[config.mk]
export PLATFORM = ihp-sg13g2
export DESIGN_NAME = chacha_keystream_serializer
export DESIGN_NICKNAME = d
export VERILOG_FILES = /design/src/rtl/chacha_pkg.sv /design/src/rtl/chacha_word_buffer.sv /design/src/rtl/chacha_keystream_serializer.sv
export SDC_FILE = /design/constraint.sdc
export NUM_CORES = 1
export LEC_CHECK = 0
export BUFFER_PORTS_ARGS = -buffer_cell sg13g2_buf_2
export CAP_MARGIN = 20
export CORE_MARGIN = 20
export CORE_UTILIZATION = 55
export DETAILED_ROUTE_END_ITERATION = 10
export PLACE_DENSITY = 0.81
export SYNTH_ARGS = -nofsm -noshare
export SYNTH_HDL_FRONTEND = slang
export SYNTH_SLANG_ARGS = --single-unit
[constraint.sdc]
create_clock -name clk -period 1.6 [get_ports clk]
set_input_delay 0.08 -clock clk [delete_from_list [all_inputs] [get_ports clk]]
set_output_delay 0.08 -clock clk [all_outputs]
set_load 0.02 [all_outputs]
[src/rtl/chacha_pkg.sv]
// Shared types for the ChaCha20 keystream serializer: word type, block size, FSM state encoding.
package chacha_pkg;

   typedef logic [31:0] word_t;

   localparam int unsigned NWORDS = 16;
   localparam int unsigned IDX_W  = 4;

   typedef enum logic [1:0] {
      IDLE,
      STREAM,
      DONE
   } ser_state_e;

endpackage

[src/rtl/chacha_word_buffer.sv]
// Capture register for one 4x4 ChaCha20 state matrix with a row-major word read mux.
module chacha_word_buffer
   import chacha_pkg::*;
(
   input  logic                   clk,
   input  logic                   rst,
   input  logic                   capture,
   input  word_t [3:0][3:0]       matrix_in,
   input  logic  [IDX_W-1:0]      idx,
   output word_t                  word_out
);

   word_t [3:0][3:0] mat_q;
   word_t [3:0][3:0] mat_d;

   always_comb begin
      mat_d = mat_q;
      if (capture) begin
         mat_d = matrix_in;
      end
   end

   always_ff @(posedge clk) begin
      if (!rst) begin
         mat_q <= '0;
      end else begin
         mat_q <= mat_d;
      end
   end

   // idx = 4*row + col, so the upper two bits pick the row
   always_comb begin
      word_out = mat_q[idx[3:2]][idx[1:0]];
   end

endmodule

[src/rtl/chacha_keystream_serializer.sv]
// Streams one captured ChaCha20 block as 16 keystream words over valid/ready and pulses blockready when done.
// Optional CHACHA_SER_XOR_EN adds pt_word/ct_word for in-line encryption.
module chacha_keystream_serializer #(
   parameter int unsigned WORD_W = 32,
   parameter int unsigned NWORDS = 16,
   parameter int unsigned CNT_W  = 32
) (
   input  logic                          clk,
   input  logic                          rst,
   input  chacha_pkg::word_t [3:0][3:0]  matrix_in,
   input  logic                          matrix_valid,
   output logic                          matrix_ready,
   input  logic                          flush,
`ifdef CHACHA_SER_XOR_EN
   input  logic [WORD_W-1:0]             pt_word,
   output logic [WORD_W-1:0]             ct_word,
`endif
   output logic [WORD_W-1:0]             ks_word,
   output logic                          ks_valid,
   input  logic                          ks_ready,
   output logic                          ks_last,
   output logic                          blockready,
   output logic [CNT_W-1:0]              blocks_sent,
   output logic                          ctr_wrap
);

   import chacha_pkg::*;

   localparam logic [IDX_W-1:0] IDX_LAST = IDX_W'(NWORDS - 1);

   ser_state_e        state_q;
   ser_state_e        state_d;
   logic [IDX_W-1:0]  idx_q;
   logic [IDX_W-1:0]  idx_d;
   logic [CNT_W-1:0]  blocks_sent_q;
   logic [CNT_W-1:0]  blocks_sent_d;
   logic              ctr_wrap_q;
   logic              ctr_wrap_d;

   logic              capture;
   logic              handshake;
   word_t             buf_word;

   chacha_word_buffer u_buf (
      .clk       (clk),
      .rst       (rst),
      .capture   (capture),
      .matrix_in (matrix_in),
      .idx       (idx_q),
      .word_out  (buf_word)
   );

   always_ff @(posedge clk) begin
      if (!rst) begin
         state_q <= IDLE;
      end else begin
         state_q <= state_d;
      end
   end

   // flush wins over a same-cycle handshake, so it is tested first
   always_comb begin
      state_d = state_q;
      unique case (state_q)
         IDLE: begin
            if (matrix_valid) begin
               state_d = STREAM;
            end
         end
         STREAM: begin
            if (flush) begin
               state_d = IDLE;
            end else if (handshake && (idx_q == IDX_LAST)) begin
               state_d = DONE;
            end
         end
         DONE: begin
            state_d = IDLE;
         end
         default: begin
            state_d = IDLE;
         end
      endcase
   end

   always_comb begin
      matrix_ready = (state_q == IDLE) && rst;
      capture      = (state_q == IDLE) && rst && matrix_valid;
      ks_valid     = (state_q == STREAM);
      ks_last      = (state_q == STREAM) && (idx_q == IDX_LAST);
      blockready   = (state_q == DONE);
      handshake    = ks_valid && ks_ready;
   end

   always_comb begin
      idx_d         = idx_q;
      blocks_sent_d = blocks_sent_q;
      ctr_wrap_d    = ctr_wrap_q;
      if (capture) begin
         idx_d = '0;
      end else if ((state_q == STREAM) && !flush && handshake) begin
         idx_d = idx_q + IDX_W'(1);
      end
      if (state_q == DONE) begin
         blocks_sent_d = blocks_sent_q + CNT_W'(1);
         if (blocks_sent_q == '1) begin
            ctr_wrap_d = 1'b1;
         end
      end
   end

   always_ff @(posedge clk) begin
      if (!rst) begin
         idx_q         <= '0;
         blocks_sent_q <= '0;
         ctr_wrap_q    <= 1'b0;
      end else begin
         idx_q         <= idx_d;
         blocks_sent_q <= blocks_sent_d;
         ctr_wrap_q    <= ctr_wrap_d;
      end
   end

   assign ks_word     = WORD_W'(buf_word);
   assign blocks_sent = blocks_sent_q;
   assign ctr_wrap    = ctr_wrap_q;

`ifdef CHACHA_SER_XOR_EN
   assign ct_word = pt_word ^ ks_word;
`endif

endmodule

After elaboration in Yosys (flattened, before gate mapping)
Cells that the tools add are included.
{"block": "totals", "elab_cells": 51, "ram_bits": 0, "rom_bits": 0, "memories": 0, "input_bits": 517, "register_bits": 551, "output_inout_bits": 69, "latchBits": 0}
{"block": "classes", "add_sub_neg": 2, "order_cmp": 2, "n_mux": 8, "n_bitwise": 1, "multipliers": 0, "div": 0, "n_shift": 0, "n_reduce_logical": 12, "n_eq_ne": 6}
{"operator": "128-bit binary-select mux with 2-bit select", "count": 1}
{"operator": "128-bit 2-to-1 mux", "count": 1}
{"operator": "32-bit binary-select mux with 2-bit select", "count": 1}
{"operator": "32-bit by 1-bit adder with 32-bit output, second input constant", "count": 1}
{"operator": "32-bit equality test, second input constant", "count": 1}
{"operator": "32-bit 2-to-1 mux", "count": 1}
{"operator": "1-bit logical AND", "count": 7}
{"operator": "2-bit by 3-bit < comparator with 1-bit output, second input constant", "count": 2}
{"operator": "2-bit 2-to-1 mux", "count": 3}
{"operator": "4-bit by 1-bit adder with 4-bit output, second input constant", "count": 1}
{"operator": "4-bit equality test, second input constant", "count": 1}
{"operator": "2-bit one-hot mux with 2 select lines", "count": 1}
{"operator": "2-bit AND reduction", "count": 2}
{"operator": "3-bit by 2-bit != test with 1-bit output, second input constant", "count": 1}
{"operator": "2-bit by 1-bit equality test with 1-bit output, second input constant", "count": 1}
{"operator": "2-bit equality test, second input constant", "count": 1}
{"operator": "2-bit zero test", "count": 1}
{"operator": "2-bit != test, second input constant", "count": 1}
{"operator": "2-bit OR reduction", "count": 1}
{"operator": "1-bit zero test", "count": 1}
{"operator": "1-bit inverter", "count": 1}

Longest topological paths before layout
Gate-level depths: netlist (run 1).
{"block": "logic_depth", "ltp_word": 6, "depth_mapped": 10, "ltp_nobuf": 6}

By module
Synthesis (run 1) repeated with hierarchy kept, for this count alone.
{"block": "unflattened", "cells_unflattened": 2163, "area_unflattened_um2": 51738.8}
{"module": "chacha_word_buffer", "area_each_um2": 47710.9, "instances": 1, "seq_area_each_um2": 25082.3, "cells_each": 1927}
{"module": "chacha_keystream_serializer", "area_each_um2": 4028.0, "instances": 1, "seq_area_each_um2": 1910.6, "cells_each": 236}

Least setup slack after synthesis (run 1)
OpenSTA, ideal clock, no wires.
{"block": "synth_timing", "path_type": "reg2reg", "startpoint": "reg blocks_sent_q[2] (netlist: blocks_sent[2])", "endpoint": "reg ctr_wrap_q (netlist: ctr_wrap)", "required_time_ns": 1.479, "arrival_ns": 1.168, "path_stages_with_launch": 8, "synth_period_minus_slack_ns": 1.289, "n_path_buf": 2, "setup_ns": 0.121, "setup_slack_ns": 0.311, "cell_sequence": "dfrbpq_1 buf_8 nand4_1 nor4_2 buf_8 nand4_1 or2_1 a21oi_2"}
{"block": "synth_between", "elab_chain_cells": 2}
{"item": "start, declared", "line_no": "chacha_keystream_serializer.sv:35", "text": "logic [CNT_W-1:0] blocks_sent_q;"}
{"item": "start signal, assigned", "line_no": "chacha_keystream_serializer.sv:119", "text": "blocks_sent_q <= blocks_sent_d;"}
{"item": "32-bit equality test", "line_no": "chacha_keystream_serializer.sv:106", "text": "if (blocks_sent_q == '1) begin"}
{"item": "2-bit AND reduction (no line)"}
{"item": "end signal, assigned", "line_no": "chacha_keystream_serializer.sv:120", "text": "ctr_wrap_q <= ctr_wrap_d;"}
{"item": "end, declared", "line_no": "chacha_keystream_serializer.sv:37", "text": "logic ctr_wrap_q;"}
No other way between the ends.
A chain may end at the register's enable or synchronous reset.

Worst setup path in the final report (run 1)
{"block": "layout_timing", "startpoint": "reg idx_q[2]", "endpoint": "out ks_word[7]"}
{"block": "layout_between", "elab_chain_cells": 4}
{"item": "start, declared", "line_no": "chacha_keystream_serializer.sv:33", "text": "logic [IDX_W-1:0] idx_q;"}
{"item": "start signal, assigned", "line_no": "chacha_keystream_serializer.sv:118", "text": "idx_q <= idx_d;"}
{"item": "128-bit binary-select mux with 2-bit select", "line_no": "chacha_word_buffer.sv:33", "text": "word_out = mat_q[idx[3:2]][idx[1:0]];"}
{"item": "128-bit 2-to-1 mux (not written as such)", "line_no": "chacha_word_buffer.sv:33"}
{"item": "32-bit binary-select mux with 2-bit select", "line_no": "chacha_word_buffer.sv:33"}
{"item": "32-bit 2-to-1 mux (not written as such)", "line_no": "chacha_word_buffer.sv:33"}
{"item": "end, declared", "line_no": "chacha_keystream_serializer.sv:18", "text": "output logic [WORD_W-1:0] ks_word,"}
No other way between the ends. The select of a mux whose other input is x is not followed.

==> results of run 1 <==
[worst reg2reg max path: stages, from the launching register on]
cell and delay, ns:
dfrbpq_2 0.23, buf_1 0.12, buf_8 0.11, buf_4 0.14, and4_2 0.23, and2_1 0.13, and3_1 0.12, dlygate4sd3_1 0.36
[per-stage QoR]
step | util | hold slack [ns]
after global routing | 0.835 | 0.0927
final | 0.835 | 0.137
after floorplan | - | 0.190
after CTS | 0.828 | 0.0784
after global placement | 0.672 | 0.255
after detailed placement | 0.672 | 0.257
[state kept, by name, summed over array words and instances, names as in the netlist]
name         count
state_q          2
blocks_sent     32
ctr_wrap         1
idx_q            4
u_buf.mat_q    512
[per-layer routing]
layer,track usage,wire [um]
Metal5,0.000796,437
Metal4,0.0779,31600
Metal3,0.252,65400
Metal2,0.499,85000
[layout by cell type (no fill, tap or decap), types with 2 or more instances in the layout]
master / instances
nor3_1: 4
inv_1: 521
and2_1: 8
nor4_1: 2
nor2_1: 37
xnor2_1: 8
nand2b_1: 2
nand3_1: 520
dlygate4sd3_1: 515
dfrbpq_2: 2
buf_8: 45
xor2_1: 25
buf_16: 116
buf_1: 294
buf_2: 587
nand2_1: 12
and4_2: 2
nand4_1: 18
o21ai_1: 516
tiehi: 551
buf_4: 31
or3_1: 3
a21oi_1: 3
mux4_1: 160
dfrbpq_1: 549
[how the worst max path moves through the flow]
stage,depth (start not counted),slack [ns],end,startpoint
CTS,6,-0.1,ks_word[3],idx_q[2]
global placement,6,0.13,ks_word[13],idx_q[2]
finish,6,-0.03,ks_word[7],idx_q[2]
global route,6,-0.14,ks_word[13],idx_q[2]
detailed placement,6,0.09,ks_word[13],idx_q[2]
floorplan,7,0.31,ctr_wrap,blocks_sent[2]
[kinds of logic (layout without fill, tap and decap cells)]
kind of cell / Yosys count / in the layout
AO/OA/AOI/OAI: 520 / 520
XOR/XNOR: 33 / 33
buffers and inverters: 748 / 2110
flip-flops: 551 / 551
multiplexers: 160 / 160
other: 1 / 552
AND/OR/NAND/NOR: 614 / 614
[timing repair]
action / 4_1_cts / 5_1_grt
hold endpoints to repair: 514 / 0
hold buffers: 515 / 0
endpoints found under the setup margin: 33 / 34
gates cloned: 0 / 0
setup buffers: 14 / 21
resized for setup: 89 / 47
[report_power, final]
group | internal, mW | switching (mW)
clock | 8.80 | 4.64
combinational | 1.71 | 1.84
sequential | 19.8 | 0.420
[cell type report]
cell class / instances / area, um2 / share of cell area
Inverter: 521 / 2840 / 0.0387
Sequential cell: 551 / 27000 / 0.368
Clock buffer: 97 / 4400 / 0.0600
Multi-Input combinational cell: 1327 / 16900 / 0.230
Timing Repair Buffer: 1491 / 18200 / 0.249
Antenna cell: 1 / 5.44 / 0.0000742
Clock inverter: 1 / 5.44 / 0.0000742
Tie cell: 551 / 4000 / 0.0545
==> results.sh, run 1 <==
export IMPL_outcome="complete, but fails checks"
export IMPL_violations="fanout limit, setup timing"
export IMPL_cts_tree="done"
export IMPL_r2r_cells=7
export IMPL_setup_tns_ns=-0.0707
export IMPL_drt_wl_total_um=182000
export IMPL_r2r_start="idx_q[2]"
export IMPL_synth_compound_area_frac=0.0963
export IMPL_drt_first_pass_iters=5
export IMPL_worstSetupEndpointType="primary output"
export IMPL_die_area_um2=115000
export IMPL_netlist_instances=2627
export IMPL_crit_family="multiplexers"
export IMPL_worstPathMaxFanout=6
export IMPL_finalPower_mw=37.2
export IMPL_skew_ns=0.00918
export IMPL_holdPathStages=4
export IMPL_p_per_area_nw_per_um2=507
export IMPL_placed_cell_area_um2=59100
export IMPL_synth_most_common_cell="dfrbpq_1"
export IMPL_arrival_ns=1.55
export IMPL_cpMostUsedCell="buf_16"
export IMPL_grt_pass1_vias=27788
export IMPL_antenna_left=0
export IMPL_maxCapViolCount=0
export IMPL_yosys_area_top_type_share=0.550
export IMPL_cts_max_path_buffers=3
export IMPL_syn_cell_area_um2=49000
export IMPL_synth_common_cells="551 x dfrbpq_1, 520 x inv_1, 520 x nand3_1, 516 x o21ai_1, 160 x mux4_1"
export IMPL_viasPerCell=6.54
export IMPL_holdCritStartpoint="rst"
export IMPL_synthXorXnorAreaFrac=0.00977
export IMPL_fp_dieW_um=339
export IMPL_synthMuxAreaShare=0.124
export IMPL_tap_cells=0
export IMPL_dp_hpwl_um=107000
export IMPL_portBuffers=585
export IMPL_timing_rr_end="state_q[1]"
export IMPL_grt_pass1_wl_um=250000
export IMPL_peakVddDrop_mv=18.5
export IMPL_vias=29688
export IMPL_setup_viol=4
export IMPL_final_cells=4540
export IMPL_grt_max_degree=17
export IMPL_critPathKind="register to primary output"
export IMPL_core_um2=87900
export IMPL_antenna_found_initial=2
export IMPL_syn_to_final_growth_pct=49.6
export IMPL_place_ws_ns=0.0943
export IMPL_layout_min_cycle_time_ns=1.63
export IMPL_worstPathCellList="buf_16 > buf_16 > buf_16 > mux4_1 > mux4_1 > buf_8"
export IMPL_slowest_delay_ns=0.35
export IMPL_slowest_stage="mux4_1"
export IMPL_hold_end="u_buf.mat_q[244]"
export IMPL_hold_path_class="input pin to register"
export IMPL_worst_pin_slew_ns=0.453
export IMPL_worst_path_buf_inv=4
export IMPL_synth_simple_area_share=0.113
export IMPL_grt_overflow=0
export IMPL_cts_root_buf="buf_16"
export IMPL_final_nets=5046
export IMPL_htree_num_levels=4
export IMPL_cp_data_required_time_ns=1.52
export IMPL_nFillCells=2570
export IMPL_worst_slack_ns=-0.0256
export IMPL_rsz0062_at_grt="true"
export IMPL_numPlacedInstances=3895
export IMPL_start_util=0.558
export IMPL_finish_instance_area_um2=73400
export IMPL_yosysTopAreaCell="dfrbpq_1"
export IMPL_pin_count=586
export IMPL_synth_cell_types=30
export IMPL_slew_violations=0
export IMPL_clk_pin_slew_ns=0.02
export IMPL_syn_mean_instance_area_um2=18.7
export IMPL_avgRoutedWirePerCell_um=40.2
export IMPL_maxSlewHeadroom=0.819
export IMPL_synth_top_flop_cell="dfrbpq_1"
export IMPL_drc=0
export IMPL_ys_seq_area_frac=0.550
export IMPL_p_leak_nw=1710
export IMPL_finalHoldViolCount=0
export IMPL_ys_top_cells_by_area="dfrbpq_1 55%, mux4_1 12%, nand3_1 9.6%"
export IMPL_drt_iter0_markers=3443
export IMPL_drv_fanout=1
export IMPL_drive_gt1_frac=0.173
export IMPL_num_rows=78
export IMPL_insertion_delay_ns=0.34
export IMPL_fmax_mhz=615
export IMPL_numCtsBuffers=86
export IMPL_place_congestion=0.630
export IMPL_cp_start_kind="register"
export IMPL_yosysWarningCount=1
export IMPL_timing_final_crit_share=1.02
export IMPL_ys_seq_elements=551
export IMPL_dieHeight_um=339
export IMPL_synth_comb_area_leader="multiplexers"
export IMPL_track_usage=0.199
export IMPL_rrSetupSlack_ns=0.04
export IMPL_clock_sinks=551
Note: power is estimated with default switching activity, not from simulation.
==> run 2, diff against run 1 <==
- CORE_UTILIZATION: 55 -> 43
- PLACE_DENSITY: 0.81 -> 0.66
==> run 2 against run 1 <==
- the flow still finishes with violations (fanout limit, setup timing)
- clock skew decreased by 0.0019 ns
- total power decreased by 1.2%
- first-iteration DRC count decreased by 43%
- maximum frequency decreased by 0.46%
- worst setup slack got worse by 0.0076 ns
- clock power about the same
- flip-flop and latch count unchanged
- critical path depth increased by 1
- wire length decreased by 13%
- global-route usage decreased by 5.9 points
- non-clock buffer count decreased by 5
- critical path type unchanged
- critical endpoint is now ks_word[26]
- largest cell class unchanged
- largest power group unchanged
- highest routed layer unchanged
==> results.sh, run 2 (synthesized netlist as in run 1, its figures left out) <==
export IMPL_crit_start="idx_q[3]"
export IMPL_setup_viol=6
export IMPL_multi_input_area_um2=16900
export IMPL_clk_pin_slew_ns=0.02
export IMPL_final_common_cell="buf_2"
export IMPL_drt_wl_total_um=158000
export IMPL_wl_metal4_um=10900
export IMPL_fp_dieW_um=378
export IMPL_r2r_cells=7
export IMPL_worst_pin_slew_ns=0.365
export IMPL_syn_to_final_growth_pct=49.4
export IMPL_layout_min_cycle_time_ns=1.63
export IMPL_critPathKind="register to primary output"
export IMPL_cts_max_path_buffers=3
export IMPL_portBuffers=585
export IMPL_place_congestion=0.627
export IMPL_viasPerCell=5.80
export IMPL_grt_max_degree=17
export IMPL_cp_start_kind="register"
export IMPL_num_rows=88
export IMPL_skew_ns=0.00728
export IMPL_clock_sinks=551
export IMPL_worst_slack_ns=-0.0331
export IMPL_power_switching_mw=6.46
export IMPL_p_per_area_nw_per_um2=502
export IMPL_die_area_um2=143000
export IMPL_cpMostUsedCell="buf_16"
export IMPL_slowest_stage="mux4_1"
export IMPL_drc=0
export IMPL_worst_path_buf_inv=5
export IMPL_largest_reg_flops=512
export IMPL_final_nets=5041
export IMPL_maxSlewHeadroom=0.854
export IMPL_grt_pass1_wl_um=220000
export IMPL_track_usage=0.140
export IMPL_crit_family="multiplexers"
export IMPL_numCtsBuffers=86
export IMPL_pin_count=586
export IMPL_seq_area_um2=27000
export IMPL_route_metal3_wl_um=65800
export IMPL_place_ws_ns=0.165
export IMPL_peakVddDrop_mv=14.2
export IMPL_rrSetupSlack_ns=0.08
export IMPL_nFillCells=5010
export IMPL_cts_root_buf="buf_16"
export IMPL_endpoint="ks_word[26]"
export IMPL_rsz0062_at_grt="true"
export IMPL_avgRoutedWirePerCell_um=34.9
export IMPL_grt_pass1_vias=26318
export IMPL_dieHeight_um=378
export IMPL_violations="fanout limit, setup timing"
export IMPL_final_cell_mix="597 x buf_2, 551 x tiehi, 549 x dfrbpq_1, 521 x inv_1, 520 x nand3_1"
export IMPL_timing_final_crit_share=1.02
export IMPL_drt_first_pass_iters=5
export IMPL_hold_path_class="input pin to register"
export IMPL_path_depth=7
export IMPL_antenna_found_initial=7
export IMPL_dp_hpwl_um=111000
export IMPL_worstSetupEndpointType="primary output"
export IMPL_power_share_clock=0.360
export IMPL_fmax_mhz=612
export IMPL_insertion_delay_ns=0.34
export IMPL_vias=26298
export IMPL_timing_rr_end="state_q[1]"
export IMPL_start_util=0.437
export IMPL_worstPathMaxFanout=7
export IMPL_grt_overflow=0
export IMPL_outcome="complete, but fails checks"
export IMPL_slowest_delay_ns=0.28
export IMPL_slew_violations=0
export IMPL_drive_gt1_frac=0.175
export IMPL_finalHoldViolCount=0
export IMPL_pwr_share_seq=0.548
export IMPL_switching_share=0.176
export IMPL_arrival_ns=1.55
export IMPL_antenna_left=0
export IMPL_tap_cells=0
export IMPL_drt_iter0_markers=1961
export IMPL_regMostFlops="u_buf.mat_q"
export IMPL_cts_tree="done"
export IMPL_p_leak_nw=3120
export IMPL_core_um2=112000
export IMPL_cp_data_required_time_ns=1.52
export IMPL_wirelength_metal2_um=80600
export IMPL_whs_ns=0.0375
export IMPL_htree_num_levels=4
export IMPL_pwr_share_comb=0.092
export IMPL_worstPathCellList="buf_16 > buf_16 > buf_16 > buf_16 > mux4_1 > mux4_1 > buf_8"
export IMPL_drv_fanout=1
export IMPL_maxCapViolCount=0
export IMPL_p_int_mw=30.3
export IMPL_r2r_start="idx_q[2]"
-- run 2: cell types whose count changed in the layout (fill, tap and decap cells not counted), sizes merged --
cell / previous run / this run
buf: 1073 / 1068
antennanp: 1 / 3
-- run 2: worst min path at each step --
| stage | start | to | slack, ns | cells after the start |
|---|---|---|---|---|
| floorplan | matrix_in[128] | u_buf.mat_q[128] | 0.19 | 2 |
| global placement | matrix_in[90] | u_buf.mat_q[90] | 0.26 | 3 |
| detailed placement | matrix_in[86] | u_buf.mat_q[86] | 0.26 | 3 |
| CTS | matrix_in[96] | u_buf.mat_q[96] | 0.001 | 3 |
| global route | matrix_in[96] | u_buf.mat_q[96] | 0.009 | 3 |
| finish | matrix_in[96] | u_buf.mat_q[96] | 0.04 | 3 |
-- run 2: stage by stage --
stage	power, mW	cells	util	TNS, ns	instance area, um2
after global routing	37.6	4537	0.653	-3.30	73300
after global placement	22.6	3904	0.527	0	59200
after detailed placement	22.7	3905	0.527	0	59200
final	36.8	4537	0.653	-0.111	73300
after floorplan	21.5	3177	-	0	53000
after CTS	36.6	4527	0.649	-2.15	72800
-- run 2: worst reg2reg max path: cells and delay by family, from the launching register on --
kind          cells  stage delay (ns)
flops             1             0.24
buf+inv           4             0.70
simple gates      3             0.45
-- run 2: layout make-up --
class                           instances  area share
Timing Repair Buffer                 1486       0.248
Clock buffer                           97      0.0600
Clock inverter                          1   0.0000743
Antenna cell                            3    0.000223
Sequential cell                       551       0.368
Tie cell                              551      0.0546
Multi-Input combinational cell       1327       0.230
Inverter                              521      0.0387
-- run 2: metal layers --
metal / GRT usage / vias to the layer above / part of all wire
Metal1: - / 12799 / -
Metal2: 0.348 / 12203 / 0.51
Metal3: 0.210 / 1264 / 0.42
Metal4: 0.0155 / 32 / 0.069
Metal5: 0.00178 / - / 0.0056
-- run 2: repair_timing --
action,4_1_cts,5_1_grt
resized for setup,71,38
setup endpoints to repair,33,33
endpoints found under the hold margin,513,1
setup buffers,10,6
hold buffers,514,1
-- run 2: power groups by stage --
stage | logic, mW | clock network, mW | registers, mW
floorplan | 1.33 | 0 | 20.1
global placement | 2.35 | 0 | 20.3
detailed placement | 2.38 | 0 | 20.3
CTS | 3.21 | 13.2 | 20.2
global route | 3.65 | 13.7 | 20.2
finish | 3.39 | 13.2 | 20.2
==> run 3, diff against run 2 <==
- MAX_ROUTING_LAYER: default -> Metal4
==> run 3 against run 2 <==
- the run still ends with fanout limit, setup timing unresolved
- wire length about the same
- core utilization about the same
- count of clock-buffer cells in the layout unchanged
- maximum frequency about the same
- largest power group unchanged
==> results.sh, run 3 (synthesized netlist as in run 1, its figures left out) <==
export IMPL_skew_ns=0.00808
export IMPL_critPathKind="register to primary output"
export IMPL_final_common_cell="buf_2"
export IMPL_drt_wl_total_um=158000
export IMPL_drv_fanout=1
export IMPL_place_congestion=0.791
export IMPL_tap_cells=0
export IMPL_arrival_ns=1.55
export IMPL_worstSetupEndpointType="primary output"
export IMPL_hold_end="u_buf.mat_q[96]"
export IMPL_layout_min_cycle_time_ns=1.63
export IMPL_insertion_delay_ns=0.34
export IMPL_grt_pass1_wl_um=221000
export IMPL_cts_tree="done"
export IMPL_grt_pass1_vias=26435
export IMPL_finalPower_mw=36.8
export IMPL_cp_data_required_time_ns=1.52
export IMPL_clk_pin_slew_ns=0.03
export IMPL_finish_instance_area_um2=73300
export IMPL_p_per_area_nw_per_um2=502
export IMPL_drive_gt1_frac=0.176
export IMPL_holdPathStages=3
export IMPL_htree_num_levels=4
export IMPL_maxCapViolCount=0
export IMPL_clock_sinks=551
export IMPL_worst_pin_slew_ns=0.365
export IMPL_pin_count=586
export IMPL_cts_max_path_buffers=3
export IMPL_worst_slack_ns=-0.0322
export IMPL_violations="fanout limit, setup timing"
export IMPL_numCtsBuffers=86
export IMPL_place_ws_ns=0.165
export IMPL_viasPerCell=5.78
export IMPL_fin_util=0.653
export IMPL_dieHeight_um=378
export IMPL_placed_cell_area_um2=59200
export IMPL_r2r_start="idx_q[2]"
export IMPL_maxSlewHeadroom=0.854
export IMPL_p_leak_nw=3120
export IMPL_nFillCells=5009
export IMPL_peakVddDrop_mv=14.3
export IMPL_hold_path_class="input pin to register"
export IMPL_worstPathMaxFanout=6
export IMPL_drt_iter0_markers=2005
export IMPL_finalHoldViolCount=0
export IMPL_holdCritStartpoint="matrix_in[96]"
export IMPL_grt_max_degree=17
export IMPL_drt_first_pass_iters=5
export IMPL_vias=26225
export IMPL_fp_dieW_um=378
export IMPL_drc=0
export IMPL_grt_overflow=0
export IMPL_final_nets=5042
export IMPL_rsz0062_at_grt="true"
export IMPL_final_cell_mix="598 x buf_2, 551 x tiehi, 549 x dfrbpq_1, 521 x inv_1, 520 x nand3_1"
export IMPL_syn_to_final_growth_pct=49.5
export IMPL_track_usage=0.193
export IMPL_regMostFlops="u_buf.mat_q"
export IMPL_timing_final_crit_share=1.02
export IMPL_rrSetupSlack_ns=0.09
export IMPL_antenna_left=0
export IMPL_outcome="complete, but fails checks"
export IMPL_start_util=0.437
export IMPL_die_area_um2=143000
export IMPL_dp_hpwl_um=111000
export IMPL_core_um2=112000
export IMPL_timing_rr_end="state_q[1]"
export IMPL_setup_viol=5
export IMPL_slew_violations=0
export IMPL_fmax_mhz=613
export IMPL_avgRoutedWirePerCell_um=34.9
export IMPL_largest_reg_flops=512
export IMPL_portBuffers=585
export IMPL_cp_start_kind="register"
export IMPL_setup_tns_ns=-0.110
export IMPL_num_rows=88
export IMPL_r2r_cells=7
export IMPL_antenna_found_initial=5
export IMPL_cts_root_buf="buf_16"
-- run 3: cell count changes in the layout (fill, tap and decap cells not counted), sizes merged --
cell       delta
antennanp     +2
buf           +1
-- run 3: critical path, cell delays in order, from the launching register on --
cell and delay, ns:
dfrbpq_2 0.24, buf_16 0.11, buf_16 0.08, mux4_1 0.34, mux4_1 0.32, buf_8 0.12
-- run 3: metrics by stage --
stage,std cells,hold slack [ns]
after floorplan,3177,0.190
after global placement,3904,0.256
after detailed placement,3905,0.256
after CTS,4527,0.00117
after global routing,4540,0.00332
final,4540,0.0630
-- run 3: timing repair --
item                                    in CTS  in global routing
endpoints found under the setup margin      33                 33
hold buffers                               514                  1
gates resized for setup                     71                 36
hold endpoints to repair                   513                  1
setup buffers                               10                  7
-- run 3: worst max-delay path by stage --
stage	start	endpoint	slack, ns	cells past startpoint
3_5_place_dp	idx_q[2]	ks_word[29]	0.17	6
3_3_place_gp	idx_q[2]	ks_word[20]	0.18	5
4_1_cts	idx_q[2]	ks_word[29]	-0.1	6
6_report	idx_q[3]	ks_word[21]	-0.03	5
5_1_grt	idx_q[2]	ks_word[13]	-0.14	5
2_1_floorplan	blocks_sent[2]	ctr_wrap	0.31	7
-- run 3: routing by layer --
metal,global-route usage,vias to the layer above,wire [um]
Metal5,-,-,0
Metal4,0.0154,0,10600
Metal3,0.212,1202,66800
Metal2,0.348,12211,81000
Metal1,-,12812,-
-- run 3: area by class of cell --
type | count | area (um2) | share of cell area
Sequential cell | 551 | 27000 | 0.368
Timing Repair Buffer | 1487 | 18200 | 0.248
Multi-Input combinational cell | 1327 | 16900 | 0.230
Clock buffer | 97 | 4400 | 0.0600
Tie cell | 551 | 4000 | 0.0546
Inverter | 521 | 2840 | 0.0387
Antenna cell | 5 | 27.2 | 0.000371
Clock inverter | 1 | 5.44 | 0.0000743
-- run 3: report_power, final --
part           internal [mW]  switching (mW)
Sequential              19.8           0.357
Clock                   8.80            4.42
Combinational           1.72            1.68
